--- src/rtl/timer_apb_slave_if.sv ---
// APB bus bundle between a requester and the timer register file.
// Requester drives select/enable/address/data; responder returns read data, ready and error.
interface timer_apb_slave_if #(
    parameter int ADDR_W = 12
);
    logic              tim_psel;
    logic              tim_penable;
    logic              tim_pwrite;
    logic [ADDR_W-1:0] tim_paddr;
    logic [31:0]       tim_pwdata;
    logic [3:0]        tim_pstrb;
    logic [31:0]       tim_prdata;
    logic              tim_pready;
    logic              tim_pslverr;

    modport master (
        output tim_psel, tim_penable, tim_pwrite, tim_paddr, tim_pwdata, tim_pstrb,
        input  tim_prdata, tim_pready, tim_pslverr
    );

    modport slave (
        input  tim_psel, tim_penable, tim_pwrite, tim_paddr, tim_pwdata, tim_pstrb,
        output tim_prdata, tim_pready, tim_pslverr
    );
endinterface

--- src/rtl/timer_apb_slave.sv ---
// APB responder and timer register file; pready comes WAIT_STATES access cycles after penable.
// Backpressure via registered one-cycle pready; writes commit on the edge that ends the pready cycle.
module timer_apb_slave #(
    parameter int WAIT_STATES = 1,
    parameter int ADDR_W      = 12
) (
    input  logic                sys_clk,
    input  logic                sys_rst_n,
    timer_apb_slave_if.slave    apb,
    input  logic                dbg_mode,
    input  logic [63:0]         cnt_val,
    input  logic                int_set,
    output logic                timer_en,
    output logic                div_en,
    output logic [3:0]          div_val,
    output logic [63:0]         cmp_val,
    output logic                cnt_wr_lo,
    output logic                cnt_wr_hi,
    output logic [31:0]         cnt_wdata,
    output logic [3:0]          cnt_wstrb,
    output logic                halt_ack,
    output logic                tim_int
);

    typedef enum logic [1:0] {
        ST_IDLE   = 2'd0,
        ST_SETUP  = 2'd1,
        ST_ACCESS = 2'd2
    } state_t;

    localparam int          WORD_W    = ADDR_W - 2;
    localparam logic [31:0] TCR_MASK  = 32'h0000_0F03;
    localparam logic [31:0] TCR_RST   = 32'h0000_0100;
    localparam logic [2:0]  WS        = 3'(WAIT_STATES);

    localparam logic [2:0]  A_TCR     = 3'd0;
    localparam logic [2:0]  A_TDR0    = 3'd1;
    localparam logic [2:0]  A_TDR1    = 3'd2;
    localparam logic [2:0]  A_TCMP0   = 3'd3;
    localparam logic [2:0]  A_TCMP1   = 3'd4;
    localparam logic [2:0]  A_TIER    = 3'd5;
    localparam logic [2:0]  A_TISR    = 3'd6;
    localparam logic [2:0]  A_THCSR   = 3'd7;

    function automatic logic [31:0] byte_merge(input logic [31:0] old_val,
                                               input logic [31:0] new_val,
                                               input logic [3:0]  strb);
        logic [31:0] r;
        r = old_val;
        for (int b = 0; b < 4; b++) begin
            if (strb[b]) r[8*b +: 8] = new_val[8*b +: 8];
        end
        return r;
    endfunction

    state_t        state_q;
    logic [1:0]    wait_q;
    logic          pready_q;
    logic          pslverr_q;
    logic [31:0]   prdata_q;

    logic [31:0]   tcr_q;
    logic [31:0]   tcmp0_q;
    logic [31:0]   tcmp1_q;
    logic          tier_q;
    logic          tisr_q;
    logic          thcsr_q;
    logic          cnt_wr_lo_q;
    logic          cnt_wr_hi_q;
    logic [31:0]   cnt_wdata_q;
    logic [3:0]    cnt_wstrb_q;

    logic [WORD_W-1:0] word;
    logic [2:0]    idx;
    logic          in_map;
    logic          unused_addr_lsb;

    logic [31:0]   rd_data_d;
    logic [31:0]   tcr_d;
    logic          tcr_err;
    logic          resp_err_d;
    logic [2:0]    wait_d;
    logic          commit;
    logic          tisr_clr;

    assign word            = apb.tim_paddr[ADDR_W-1:2];
    assign idx             = word[2:0];
    assign in_map          = (word[WORD_W-1:3] == '0);
    assign unused_addr_lsb = ^apb.tim_paddr[1:0];

    // The bus is held stable from the pready cycle to its closing edge, so the
    // error seen in pready and the commit decision always agree.
    assign commit   = pready_q && apb.tim_psel && apb.tim_penable && apb.tim_pwrite && in_map;
    assign tisr_clr = commit && (idx == A_TISR) && apb.tim_pstrb[0] && apb.tim_pwdata[0];

    always_comb begin
        rd_data_d = '0;
        if (in_map) begin
            case (idx)
                A_TCR:   rd_data_d = tcr_q;
                A_TDR0:  rd_data_d = cnt_val[31:0];
                A_TDR1:  rd_data_d = cnt_val[63:32];
                A_TCMP0: rd_data_d = tcmp0_q;
                A_TCMP1: rd_data_d = tcmp1_q;
                A_TIER:  rd_data_d = {31'd0, tier_q};
                A_TISR:  rd_data_d = {31'd0, tisr_q};
                default: rd_data_d = {30'd0, halt_ack, thcsr_q};
            endcase
        end
    end

    // Divider settings are frozen while the timer runs, and div_val tops out at 8.
    always_comb begin
        tcr_d      = byte_merge(tcr_q, apb.tim_pwdata, apb.tim_pstrb) & TCR_MASK;
        tcr_err    = (tcr_d[11:8] > 4'd8) ||
                     (tcr_q[0] && ((tcr_d[11:8] != tcr_q[11:8]) || (tcr_d[1] != tcr_q[1])));
        resp_err_d = apb.tim_pwrite && in_map && (idx == A_TCR) && tcr_err;
        wait_d     = {1'b0, wait_q} + 3'd1;
    end

    always_ff @(posedge sys_clk or negedge sys_rst_n) begin
        if (!sys_rst_n) begin
            state_q   <= ST_IDLE;
            wait_q    <= '0;
            pready_q  <= 1'b0;
            pslverr_q <= 1'b0;
            prdata_q  <= '0;
        end else begin
            pready_q  <= 1'b0;
            pslverr_q <= 1'b0;
            prdata_q  <= '0;
            case (state_q)
                ST_IDLE: begin
                    if (apb.tim_psel && !apb.tim_penable) begin
                        state_q <= ST_SETUP;
                        wait_q  <= '0;
                        if (WS == 3'd0) begin
                            pready_q  <= 1'b1;
                            pslverr_q <= resp_err_d;
                            prdata_q  <= apb.tim_pwrite ? 32'd0 : rd_data_d;
                        end
                    end
                end
                ST_SETUP: begin
                    if (!apb.tim_psel) begin
                        state_q <= ST_IDLE;
                    end else if (apb.tim_penable) begin
                        if (pready_q) begin
                            state_q <= ST_IDLE;
                        end else begin
                            state_q <= ST_ACCESS;
                            wait_q  <= 2'd1;
                            if (WS == 3'd1) begin
                                pready_q  <= 1'b1;
                                pslverr_q <= resp_err_d;
                                prdata_q  <= apb.tim_pwrite ? 32'd0 : rd_data_d;
                            end
                        end
                    end else if (pready_q) begin
                        state_q <= ST_IDLE;
                    end
                end
                ST_ACCESS: begin
                    if (!apb.tim_psel || !apb.tim_penable || pready_q) begin
                        state_q <= ST_IDLE;
                    end else begin
                        wait_q <= wait_d[1:0];
                        if (wait_d == WS) begin
                            pready_q  <= 1'b1;
                            pslverr_q <= resp_err_d;
                            prdata_q  <= apb.tim_pwrite ? 32'd0 : rd_data_d;
                        end
                    end
                end
                default: state_q <= ST_IDLE;
            endcase
        end
    end

    always_ff @(posedge sys_clk or negedge sys_rst_n) begin
        if (!sys_rst_n) begin
            tcr_q       <= TCR_RST;
            tcmp0_q     <= '1;
            tcmp1_q     <= '1;
            tier_q      <= 1'b0;
            tisr_q      <= 1'b0;
            thcsr_q     <= 1'b0;
            cnt_wr_lo_q <= 1'b0;
            cnt_wr_hi_q <= 1'b0;
            cnt_wdata_q <= '0;
            cnt_wstrb_q <= '0;
        end else begin
            cnt_wr_lo_q <= commit && (idx == A_TDR0);
            cnt_wr_hi_q <= commit && (idx == A_TDR1);
            // Interrupt set has priority over a simultaneous write-one-to-clear.
            tisr_q      <= int_set || (tisr_q && !tisr_clr);
            if (commit) begin
                case (idx)
                    A_TCR:   if (!tcr_err) tcr_q <= tcr_d;
                    A_TDR0, A_TDR1: begin
                        cnt_wdata_q <= apb.tim_pwdata;
                        cnt_wstrb_q <= apb.tim_pstrb;
                    end
                    A_TCMP0: tcmp0_q <= byte_merge(tcmp0_q, apb.tim_pwdata, apb.tim_pstrb);
                    A_TCMP1: tcmp1_q <= byte_merge(tcmp1_q, apb.tim_pwdata, apb.tim_pstrb);
                    A_TIER:  if (apb.tim_pstrb[0]) tier_q <= apb.tim_pwdata[0];
                    A_THCSR: if (apb.tim_pstrb[0]) thcsr_q <= apb.tim_pwdata[0];
                    default: ;
                endcase
            end
        end
    end

    assign apb.tim_prdata  = prdata_q;
    assign apb.tim_pready  = pready_q;
    assign apb.tim_pslverr = pslverr_q;

    assign timer_en  = tcr_q[0];
    assign div_en    = tcr_q[1];
    assign div_val   = tcr_q[11:8];
    assign cmp_val   = {tcmp1_q, tcmp0_q};
    assign cnt_wr_lo = cnt_wr_lo_q;
    assign cnt_wr_hi = cnt_wr_hi_q;
    assign cnt_wdata = cnt_wdata_q;
    assign cnt_wstrb = cnt_wstrb_q;
    assign halt_ack  = thcsr_q && dbg_mode;
    assign tim_int   = tier_q && tisr_q;

endmodule

--- src/flat_wrapper.sv ---
// flat-port wrapper written by rule: the top's interface ports become plain ports
module timer_apb_slave_flat 
#(
    parameter int WAIT_STATES = 1,
    parameter int ADDR_W      = 12
)
  (sys_clk, sys_rst_n, dbg_mode, cnt_val, int_set, timer_en, div_en, div_val, cmp_val, cnt_wr_lo, cnt_wr_hi, cnt_wdata, cnt_wstrb, halt_ack, tim_int, apb_tim_psel, apb_tim_penable, apb_tim_pwrite, apb_tim_paddr, apb_tim_pwdata, apb_tim_pstrb, apb_tim_prdata, apb_tim_pready, apb_tim_pslverr);
  timer_apb_slave_if #(.ADDR_W(ADDR_W)) apb_i ();
  input  logic sys_clk;
  input  logic sys_rst_n;
  input  logic dbg_mode;
  input  logic [63:0] cnt_val;
  input  logic int_set;
  output logic timer_en;
  output logic div_en;
  output logic [3:0] div_val;
  output logic [63:0] cmp_val;
  output logic cnt_wr_lo;
  output logic cnt_wr_hi;
  output logic [31:0] cnt_wdata;
  output logic [3:0] cnt_wstrb;
  output logic halt_ack;
  output logic tim_int;
  input wire logic [$bits(apb_i.tim_psel)-1:0] apb_tim_psel;
  input wire logic [$bits(apb_i.tim_penable)-1:0] apb_tim_penable;
  input wire logic [$bits(apb_i.tim_pwrite)-1:0] apb_tim_pwrite;
  input wire logic [$bits(apb_i.tim_paddr)-1:0] apb_tim_paddr;
  input wire logic [$bits(apb_i.tim_pwdata)-1:0] apb_tim_pwdata;
  input wire logic [$bits(apb_i.tim_pstrb)-1:0] apb_tim_pstrb;
  output wire logic [$bits(apb_i.tim_prdata)-1:0] apb_tim_prdata;
  output wire logic [$bits(apb_i.tim_pready)-1:0] apb_tim_pready;
  output wire logic [$bits(apb_i.tim_pslverr)-1:0] apb_tim_pslverr;
  assign apb_i.tim_psel = apb_tim_psel;
  assign apb_i.tim_penable = apb_tim_penable;
  assign apb_i.tim_pwrite = apb_tim_pwrite;
  assign apb_i.tim_paddr = apb_tim_paddr;
  assign apb_i.tim_pwdata = apb_tim_pwdata;
  assign apb_i.tim_pstrb = apb_tim_pstrb;
  assign apb_tim_prdata = apb_i.tim_prdata;
  assign apb_tim_pready = apb_i.tim_pready;
  assign apb_tim_pslverr = apb_i.tim_pslverr;
  timer_apb_slave #(.WAIT_STATES(WAIT_STATES), .ADDR_W(ADDR_W)) u_core (.sys_clk(sys_clk), .sys_rst_n(sys_rst_n), .apb(apb_i), .dbg_mode(dbg_mode), .cnt_val(cnt_val), .int_set(int_set), .timer_en(timer_en), .div_en(div_en), .div_val(div_val), .cmp_val(cmp_val), .cnt_wr_lo(cnt_wr_lo), .cnt_wr_hi(cnt_wr_hi), .cnt_wdata(cnt_wdata), .cnt_wstrb(cnt_wstrb), .halt_ack(halt_ack), .tim_int(tim_int));
endmodule
--- config.mk ---
export PLATFORM = ihp-sg13g2
export DESIGN_NAME = timer_apb_slave_flat
export DESIGN_NICKNAME = d
export VERILOG_FILES = /design/src/rtl/timer_apb_slave_if.sv /design/src/rtl/timer_apb_slave.sv /design/src/flat_wrapper.sv
export SDC_FILE = /design/constraint.sdc
export NUM_CORES = 1
export LEC_CHECK = 0
export BUFFER_PORTS_ARGS = -buffer_cell sg13g2_buf_2
export CORE_AREA = 20 20 245 248
export CTS_BUF_LIST = sg13g2_buf_8
export DETAILED_ROUTE_END_ITERATION = 8
export DIE_AREA = 0 0 265 268
export SLEW_MARGIN = 20
export SYNTH_ARGS = -nofsm -noshare
export SYNTH_HDL_FRONTEND = slang
export SYNTH_SLANG_ARGS = --single-unit
--- constraint.sdc ---
create_clock -name sys_clk -period 1.3 [get_ports sys_clk]
set_input_delay 0.26 -clock sys_clk [delete_from_list [all_inputs] [get_ports sys_clk]]
set_output_delay 0.26 -clock sys_clk [all_outputs]
set_load 0.005 [all_outputs]
==> results.json, run 1 <==
{
  "outcome": "finished with violations",
  "failed_checks": "fanout limit",
  "final_cell_area_sq_mm": 0.0169,
  "critical_path.startpoint": "u_core.apb.tim_pready",
  "start_util": 0.250,
  "rr_worst_depth": 8,
  "rsz0062_at_grt": "no",
  "path_clk_slew_ns": 0.03,
  "ys_seq_area_frac": 0.583,
  "tap_cells": 0,
  "viasPerCell": 5.75,
  "rows": 59,
  "cap_violations": 0,
  "drive_gt1_frac": 0.363,
  "postSynthCellCount": 654,
  "grt_max_degree": 17,
  "synth_area_sq_mm": 0.0125,
  "avgSynthCellArea_sq_um": 19.2,
  "synth_top_flop_cell": "dfrbpq_1",
  "grt_pass1_wl_microns": 53800,
  "synth.mux.area_fraction": 0.0711,
  "cts-root-buf": "buf_8",
  "utilization": 0.337,
  "setup_tns_ns": 0,
  "crit_fanout": 6,
  "worst_slack_ns": 0.0866,
  "grtUsageTotal": 0.0694,
  "setup.worst_path.end": "u_core.tcmp0_q[1]",
  "start_kind": "register",
  "port_buffers": 260,
  "cp_slowest_stage_delay_ns": 0.26,
  "final_nets": 1180,
  "finClkSkew_ns": 0.00613,
  "total_power_mw": 11.0,
  "fmax_mhz": 824,
  "dieWidth_microns": 265,
  "die_y_microns": 268,
  "drt_iter0_drc": 263,
  "p_leak_nw": 2180,
  "clockBufferDepth": 3,
  "power_density_mw_per_mm2": 652,
  "cts_made_buffers": 49,
  "hold_ws_ns": 0.106,
  "cts_max_level": 5,
  "slew_headroom": 0.904,
  "fin_crit_sh": 0.933,
  "crit_path_top_delay_cell": "and4_2",
  "wl_per_cell_microns": 35.7,
  "clock-sinks": 149,
  "r2r_slack_ns": 0.09,
  "place_area_sq_mm": 0.0157,
  "crit_chain": "nand4_1, buf_1, nor2_2, buf_2, and4_2, buf_2, nor2_1, a21oi_1",
  "critPathTopFamily": "simple AND/OR/NAND/NOR gates",
  "min_path_type": "in -> reg",
  "arrival_ns": 1.39,
  "r2r-start": "u_core.apb.tim_pready",
  "hold_viol_final": 0,
  "peakVddDrop_v": 0.00712,
  "syn_nets": 773,
  "endpoint_kind": "register",
  "first_pass_iters": 4,
  "dp_hpwl_microns": 31100,
  "critPathRequiredTime_ns": 1.48,
  "critPathBufInv": 3,
  "hold_buffers": 0,
  "drv_fanout": 1,
  "dieArea_sq_mm": 0.0710,
  "place_congestion": 0.565,
  "stdcell_count": 1070,
  "critical_path_depth": 8,
  "area_growth_pct": 34.9,
  "antenna_found_initial": 0,
  "tightestPinTransition_ns": 0.240,
  "placement.setup.worst_slack_ns": -0.142,
  "rr_endpoint": "u_core.tcmp0_q[1]",
  "synth_comb_area_leader": "compound AO/OA/AOI/OAI gates",
  "yosys.cell_types.count": 35,
  "core_area_sq_mm": 0.0501,
  "drc": 0,
  "synth-simple-area-share": 0.110,
  "synth_compound_area_frac": 0.136,
  "synth_xor_area_frac": 0.00579,
  "ios": 263,
  "first_global_vias": 6595,
  "clk_latency_ns": 0.30,
  "drt_wl_total_microns": 38200,
  "hold_start": "apb_tim_pwdata[17]",
  "fin_crit_ns": 1.21,
  "drv_slew": 0,
  "cts_tree": "built",
  "diodes": 0,
  "critical_path_class": "reg -> reg",
  "antenna_left": 0,
  "path_common_cell": "buf_2",
  "fill_cells": 3250,
  "synth_warnings": 1,
  "min_path_cells": 2,
  "setup_viol": 0,
  "grt_remaining_overflow": 0,
  "ys_ff_latch": 149,
  "num_vias": 6149,
  "place_inst": 1009
}
==> what timing repair did <==
action | 4_1_cts | 5_1_grt
setup buffers | 0 | 1
endpoints found under the setup margin | 0 | 4
gates resized for setup | 0 | 1
==> routing by layer <==
metal   track usage  wire length [microns]
Metal2        0.161                  19800
Metal3        0.119                  17900
Metal4      0.00114                    526
Metal5            0                      0
==> power breakdown <==
group | internal (mW) | total [mW] | switching (mW)
logic | 0.206 | 0.470 | 0.264
clock network | 2.78 | 4.35 | 1.56
registers | 6.20 | 6.21 | 0.00339
total | 9.19 | 11.0 | 1.83
==> state kept, by name (all words and copies together), names as in the netlist <==
name / flops
u_core.apb.tim_prdata: 32
u_core.apb.tim_pready: 1
u_core.apb.tim_pslverr: 1
u_core.cnt_wdata: 32
u_core.cnt_wr_hi: 1
u_core.cnt_wr_lo: 1
u_core.cnt_wstrb: 4
u_core.state_q: 2
u_core.tcmp0_q: 32
u_core.tcmp1_q: 32
u_core.tcr_q: 6
u_core.thcsr_q: 1
u_core.tier_q: 1
u_core.tisr_q: 1
u_core.wait_q: 2
==> synthesized netlist by cell type (4+ instances only) <==
cell type / count / area share
a21oi_1: 44 / 0.032
a21oi_2: 5 / 0.0058
a221oi_1: 11 / 0.013
a22oi_1: 46 / 0.040
and2_1: 9 / 0.0065
and4_1: 4 / 0.0046
buf_1: 6 / 0.0035
buf_2: 11 / 0.0080
buf_4: 20 / 0.023
buf_8: 11 / 0.021
dfrbpq_1: 149 / 0.58
inv_1: 73 / 0.032
mux2_1: 48 / 0.070
nand2_1: 51 / 0.030
nand2b_1: 15 / 0.011
nand3_1: 7 / 0.0051
nand4_1: 6 / 0.0052
nor2_1: 41 / 0.024
nor2b_1: 5 / 0.0036
o21ai_1: 61 / 0.044
or3_1: 4 / 0.0041
xor2_1: 4 / 0.0046
==> layout by cell type (no fill, tap or decap), types with 2 or more instances in the layout <==
cell type and instances:
a21o_1 2, a21oi_1 44, a21oi_2 5, a221oi_1 11
a22oi_1 46, and2_1 9, and4_1 3, buf_1 82
buf_2 284, buf_4 22, buf_8 66, dfrbpq_1 149
inv_1 84, mux2_1 48, nand2_1 51, nand2b_1 15
nand3_1 7, nand3b_1 2, nand4_1 6, nor2_1 41
nor2_2 3, nor2b_1 5, nor3_2 3, nor4_1 2
o21ai_1 61, or2_1 3, or3_1 4, xor2_1 4
==> cell families (layout without fill, tap and decap cells) <==
logic type,count (synthesis),in the layout
xor gates and xnor gates,5,5
DFF,149,149
muxes,49,49
AOI/OAI and AO/OA,169,169
and+or+nand+nor,159,159
buffers and inverters,123,539
==> area by class of cell <==
cell class	instances	area (sq um)	share of cell area
clock buffer	49	1160	0.0684
clock inverter	11	59.9	0.00354
inverter	73	397	0.0235
timing repair buffer	406	3940	0.233
multi-input combinational	382	4050	0.240
sequential	149	7300	0.432
==> worst min path at each step <==
stage,slack (ns),end
6_report,0.11,u_core.tcmp1_q[17]
5_1_grt,0.08,u_core.tcmp1_q[30]
4_1_cts,0.08,u_core.tcmp1_q[17]
3_5_place_dp,0.28,u_core.tcmp0_q[15]
3_3_place_gp,0.27,u_core.tcmp1_q[0]
2_1_floorplan,0.26,u_core.tcmp0_q[16]
Note: power is estimated with default switching activity, not from simulation.
==> inputs of run 2 (changes only) <==
CELL_PAD_IN_SITES_DETAIL_PLACEMENT = 0   (was unset)
CELL_PAD_IN_SITES_GLOBAL_PLACEMENT = 1   (was unset)
MAX_ROUTING_LAYER = Metal4   (was unset)
PLACE_DENSITY_LB_ADDON = 0.1   (was unset)
==> run 2 against run 1 <==
Effect of this change:
- the flow still finishes with violations (fanout limit)
- worst hold slack better by 0.0041 ns
- combinational power barely moved
- largest cell class unchanged
- clock power barely moved
- power rose by 0.22%
- first-iteration DRC count down 25%
- clock skew about the same
==> results.json, run 2 (same netlist as run 1, synthesis figures left out) <==
{
  "antenna_left": 0,
  "drt_iter0_drc": 198,
  "cts_tree": "built",
  "diodes": 0,
  "clock-sinks": 149,
  "metal2_length_microns": 19700,
  "cts_max_level": 5,
  "endpoint_kind": "register",
  "rows": 59,
  "crit_fanout": 8,
  "dp_hpwl_microns": 30900,
  "final_common_cell": "buf_2",
  "core_area_sq_mm": 0.0501,
  "hold_viol_final": 0,
  "port_buffers": 260,
  "place_inst": 997,
  "first_pass_iters": 4,
  "final_nets": 1172,
  "grt_remaining_overflow": 0,
  "place_congestion": 0.671,
  "viasPerCell": 5.66,
  "grt_pass1_wl_microns": 55100,
  "setup_tns_ns": 0,
  "fin_crit_ns": 1.18,
  "dieArea_sq_mm": 0.0710,
  "p_leak_nw": 2160,
  "grtUsageTotal": 0.0978,
  "drv_fanout": 1,
  "power_density_mw_per_mm2": 652,
  "arrival_ns": 1.36,
  "die_y_microns": 268,
  "cap_violations": 0,
  "start_util": 0.250,
  "clockBufferDepth": 3,
  "outcome": "finished with violations",
  "critical_path_class": "reg -> reg",
  "hold_buffers": 0,
  "wl_per_cell_microns": 36.4,
  "drc": 0,
  "failed_checks": "fanout limit",
  "fin_crit_sh": 0.908,
  "drive_gt1_frac": 0.371,
  "final_cell_mix": "buf_2 (279), dfrbpq_1 (149), inv_1 (84), buf_8 (74), buf_1 (70)",
  "area_growth_pct": 35.2,
  "fill_cells": 3361,
  "slew_headroom": 0.898,
  "first_global_vias": 6828,
  "start_kind": "register",
  "tightestPinTransition_ns": 0.256,
  "stdcell_count": 1062,
  "clk_latency_ns": 0.31,
  "critPathRequiredTime_ns": 1.48,
  "cts_made_buffers": 49,
  "num_vias": 6014,
  "finClkSkew_ns": 0.00641,
  "dieWidth_microns": 265,
  "rsz0062_at_grt": "yes",
  "tap_cells": 0,
  "antenna_found_initial": 0,
  "drt_wl_total_microns": 38600,
  "fmax_mhz": 847,
  "dr_wl_metal3_microns": 18600,
  "path_clk_slew_ns": 0.03,
  "setup_viol": 0,
  "multi_input_area_sq_mm": 0.00406,
  "dr_wl_metal4_microns": 324,
  "min_path_type": "in -> reg",
  "cts-root-buf": "buf_8",
  "grt_max_degree": 17,
  "regArea_sq_mm": 0.00730,
  "peakVddDrop_v": 0.0118,
  "drv_slew": 0,
  "ios": 263
}
-- run 2: changes by cell type in the layout (fill, tap and decap cells not counted) --
| cell | delta |
|---|---|
| buf_1 | -12 |
| buf_8 | +8 |
| buf_2 | -5 |
| buf_4 | +2 |
| and4_1 | -1 |
| and4_2 | +1 |
| buf_16 | -1 |
| or2_1 | -1 |
| or2_2 | +1 |
-- run 2: worst max-delay path, stage by stage (launching register included) --
cell,delay (ns)
dfrbpq_1,0.18
nand4_1,0.15
nor2_2,0.14
buf_8,0.12
and4_1,0.22
buf_4,0.14
nor2_1,0.04
a21oi_1,0.06
-- run 2: area by class of cell --
| class | instances | share of cell area |
|---|---|---|
| clock inverter | 11 | 0.00353 |
| inverter | 73 | 0.0234 |
| clock buffer | 49 | 0.0682 |
| sequential | 149 | 0.431 |
| timing repair buffer | 398 | 0.235 |
| multi-input combinational | 382 | 0.239 |
-- run 2: repair_timing --
item / CTS / global route
gates resized for setup: 0 / 8
setup buffers: 0 / 5
hold endpoints to repair: 0 / 0
endpoints found under the setup margin: 0 / 48
-- run 2: power breakdown --
part,total [mW],internal [mW],switching [mW]
sequential,6.21,6.20,0.00298
combinational,0.473,0.214,0.259
clock,4.37,2.78,1.58
total,11.0,9.20,1.84
-- run 2: final timing paths --
kind,cells past startpoint,end,slack [ns],from
min,2,u_core.tcmp1_q[22],0.11,apb_tim_pwdata[22]
min in group asynchronous,1,u_core.cnt_wdata[6],0.23,sys_rst_n
max reg2reg,7,u_core.tcmp0_q[0],0.12,u_core.apb.tim_pready
max in group asynchronous,3,u_core.cnt_wdata[20],0.57,sys_rst_n
min reg2reg,2,u_core.tcmp1_q[2],0.28,u_core.tcmp1_q[2]
max,7,u_core.tcmp0_q[0],0.12,u_core.apb.tim_pready
-- run 2: stage by stage --
stage | hold WS, ns | setup slack (ns) | power, mW | area [sq um] | utilization
after global routing | 0.0804 | -0.0122 | 11.4 | 16900 | 0.338
after detailed placement | 0.275 | -0.122 | 6.74 | 15700 | 0.313
final | 0.110 | 0.120 | 11.0 | 16900 | 0.338
after global placement | 0.272 | -0.118 | 6.74 | 15700 | 0.313
after floorplan | 0.262 | 0.0936 | 6.41 | 12500 | -
after CTS | 0.0831 | 0.0344 | 11.2 | 16900 | 0.337
-- run 2: layer usage --
| layer | vias up | track usage | share of wire |
|---|---|---|---|
| Metal1 | 3152 | - | - |
| Metal2 | 2833 | 0.164 | 0.51 |
| Metal3 | 29 | 0.123 | 0.48 |
| Metal4 | 0 | 0.000541 | 0.0084 |
| Metal5 | - | - | 0 |
==> inputs of run 3 (changes only) <==
CORE_AREA = 20 20 311 198   (was 20 20 245 248)
DIE_AREA = 0 0 331 218   (was 0 0 265 268)
==> run 3 against run 2 <==
Effect of this change:
- critical path depth stayed put
- highest routed layer unchanged
- register-to-register slack worse by 0.03 ns
- combinational power hardly changed
- the flow still finishes with violations (fanout limit)
- via count hardly changed
- sequential cell count stayed put
- die area is 1.6% higher
- critical endpoint is now u_core.cnt_wdata[9]
- global-route usage is 0.13 points lower
- critical path type unchanged
- largest cell class unchanged
- clock power is 1% lower
- wire length is 0.61% higher
- clock skew is 0.0012 ns lower
==> results.json, run 3 (same netlist as run 1, synthesis figures left out) <==
{
  "outcome": "finished with violations",
  "failed_checks": "fanout limit",
  "start_util": 0.248,
  "rsz0062_at_grt": "yes",
  "final_common_cell": "buf_2",
  "tightestPinTransition_ns": 0.234,
  "arrival_ns": 1.40,
  "drc": 0,
  "wl_per_cell_microns": 36.1,
  "crit_fanout": 8,
  "cts_made_buffers": 49,
  "area_growth_pct": 35.7,
  "clockBufferDepth": 3,
  "regArea_sq_mm": 0.00730,
  "setup_viol": 0,
  "min_path_type": "in -> reg",
  "grt_pass1_wl_microns": 55000,
  "core_area_sq_mm": 0.0505,
  "drt_iter0_drc": 199,
  "rows": 46,
  "drive_gt1_frac": 0.365,
  "slew_headroom": 0.907,
  "drv_fanout": 1,
  "power_density_mw_per_mm2": 647,
  "multi_input_area_sq_mm": 0.00406,
  "stdcell_count": 1076,
  "cts_max_level": 5,
  "num_vias": 6009,
  "drt_wl_total_microns": 38900,
  "critical_path_class": "reg -> reg",
  "final_nets": 1186,
  "endpoint_kind": "register",
  "dr_wl_metal3_microns": 20600,
  "fin_crit_ns": 1.21,
  "first_pass_iters": 4,
  "antenna_left": 0,
  "first_global_vias": 6858,
  "clk_latency_ns": 0.31,
  "top_layer_used": "Metal4",
  "cap_violations": 0,
  "dieWidth_microns": 331,
  "diodes": 0,
  "placement.setup.worst_slack_ns": -0.167,
  "place_inst": 1015,
  "dr_wl_metal4_microns": 243,
  "finClkSkew_ns": 0.00516,
  "critPathRequiredTime_ns": 1.49,
  "clock-sinks": 149,
  "fmax_mhz": 829,
  "tap_cells": 0,
  "path_clk_slew_ns": 0.03,
  "grtUsageTotal": 0.0965,
  "hold_viol_final": 0,
  "antenna_found_initial": 0,
  "fill_cells": 3351,
  "viasPerCell": 5.58,
  "metal2_length_microns": 18100,
  "ios": 263,
  "grt_max_degree": 17,
  "hold_buffers": 0,
  "grt_remaining_overflow": 0,
  "port_buffers": 260,
  "dp_hpwl_microns": 31900,
  "p_leak_nw": 2190,
  "worst_slack_ns": 0.0932,
  "cts_tree": "built",
  "cts-root-buf": "buf_8",
  "dieArea_sq_mm": 0.0722,
  "drv_slew": 0,
  "place_congestion": 0.681,
  "peakVddDrop_v": 0.00704,
  "final_cell_mix": "buf_2 (283), dfrbpq_1 (148), buf_1 (86), inv_1 (84), buf_8 (69)",
  "die_y_microns": 218,
  "start_kind": "register",
  "fin_crit_sh": 0.928
}
-- run 3: changes by cell type in the layout (fill, tap and decap cells not counted), moves of 2 or more --
cell / before / now
buf_1: 70 / 86
buf_4: 24 / 22
buf_2: 279 / 283
buf_8: 74 / 69
-- run 3: final timing paths --
path                       slack (ns)                   from                   end  cells after the start
hold / removal                   0.10     apb_tim_pwdata[19]    u_core.tcmp1_q[19]                      2
max in group asynchronous        0.62              sys_rst_n  u_core.cnt_wdata[28]                      3
setup / recovery                 0.09  u_core.apb.tim_pready   u_core.cnt_wdata[9]                      7
min in group asynchronous        0.35              sys_rst_n    u_core.tcmp0_q[16]                      2
hold reg to reg                  0.28     u_core.tcmp0_q[31]    u_core.tcmp0_q[31]                      2
setup reg to reg                 0.09  u_core.apb.tim_pready   u_core.cnt_wdata[9]                      7
-- run 3: final cells by class --
| cell class | instances | area share |
|---|---|---|
| sequential | 149 | 0.429 |
| clock inverter | 11 | 0.00352 |
| multi-input combinational | 382 | 0.239 |
| timing repair buffer | 412 | 0.237 |
| clock buffer | 49 | 0.0680 |
| inverter | 73 | 0.0234 |
-- run 3: where the power goes --
group          internal, mW  switching (mW)
logic                 0.213           0.263
clock network          2.78            1.52
registers              6.21         0.00343
-- run 3: critical path, cell delays in order (launching register included) --
cell	delay (ns)
dfrbpq_2	0.19
nand4_1	0.15
buf_1	0.12
nor3_2	0.13
o21ai_1	0.11
buf_4	0.13
buf_8	0.10
mux2_2	0.14
-- run 3: metrics by stage --
step | hold WS [ns] | instance area (sq um) | util | power [mW] | setup TNS [ns]
after floorplan | 0.262 | 12500 | - | 6.41 | 0
after global placement | 0.272 | 15800 | 0.312 | 6.74 | -11.37
after detailed placement | 0.275 | 15800 | 0.312 | 6.74 | -12.23
after CTS | 0.0675 | 17000 | 0.336 | 11.1 | 0
after global routing | 0.0576 | 17000 | 0.337 | 11.4 | -0.141
final | 0.100 | 17000 | 0.337 | 11.0 | 0
-- run 3: metal layers --
layer	global-route usage	up-vias
Metal1	-	3178
Metal2	0.142	2792
Metal3	0.138	39
Metal4	0	0
Metal5	-	-
-- run 3: repair_timing --
action,in CTS,in global routing
resized for setup,0,5
setup endpoints to repair,0,61
setup buffers,0,1
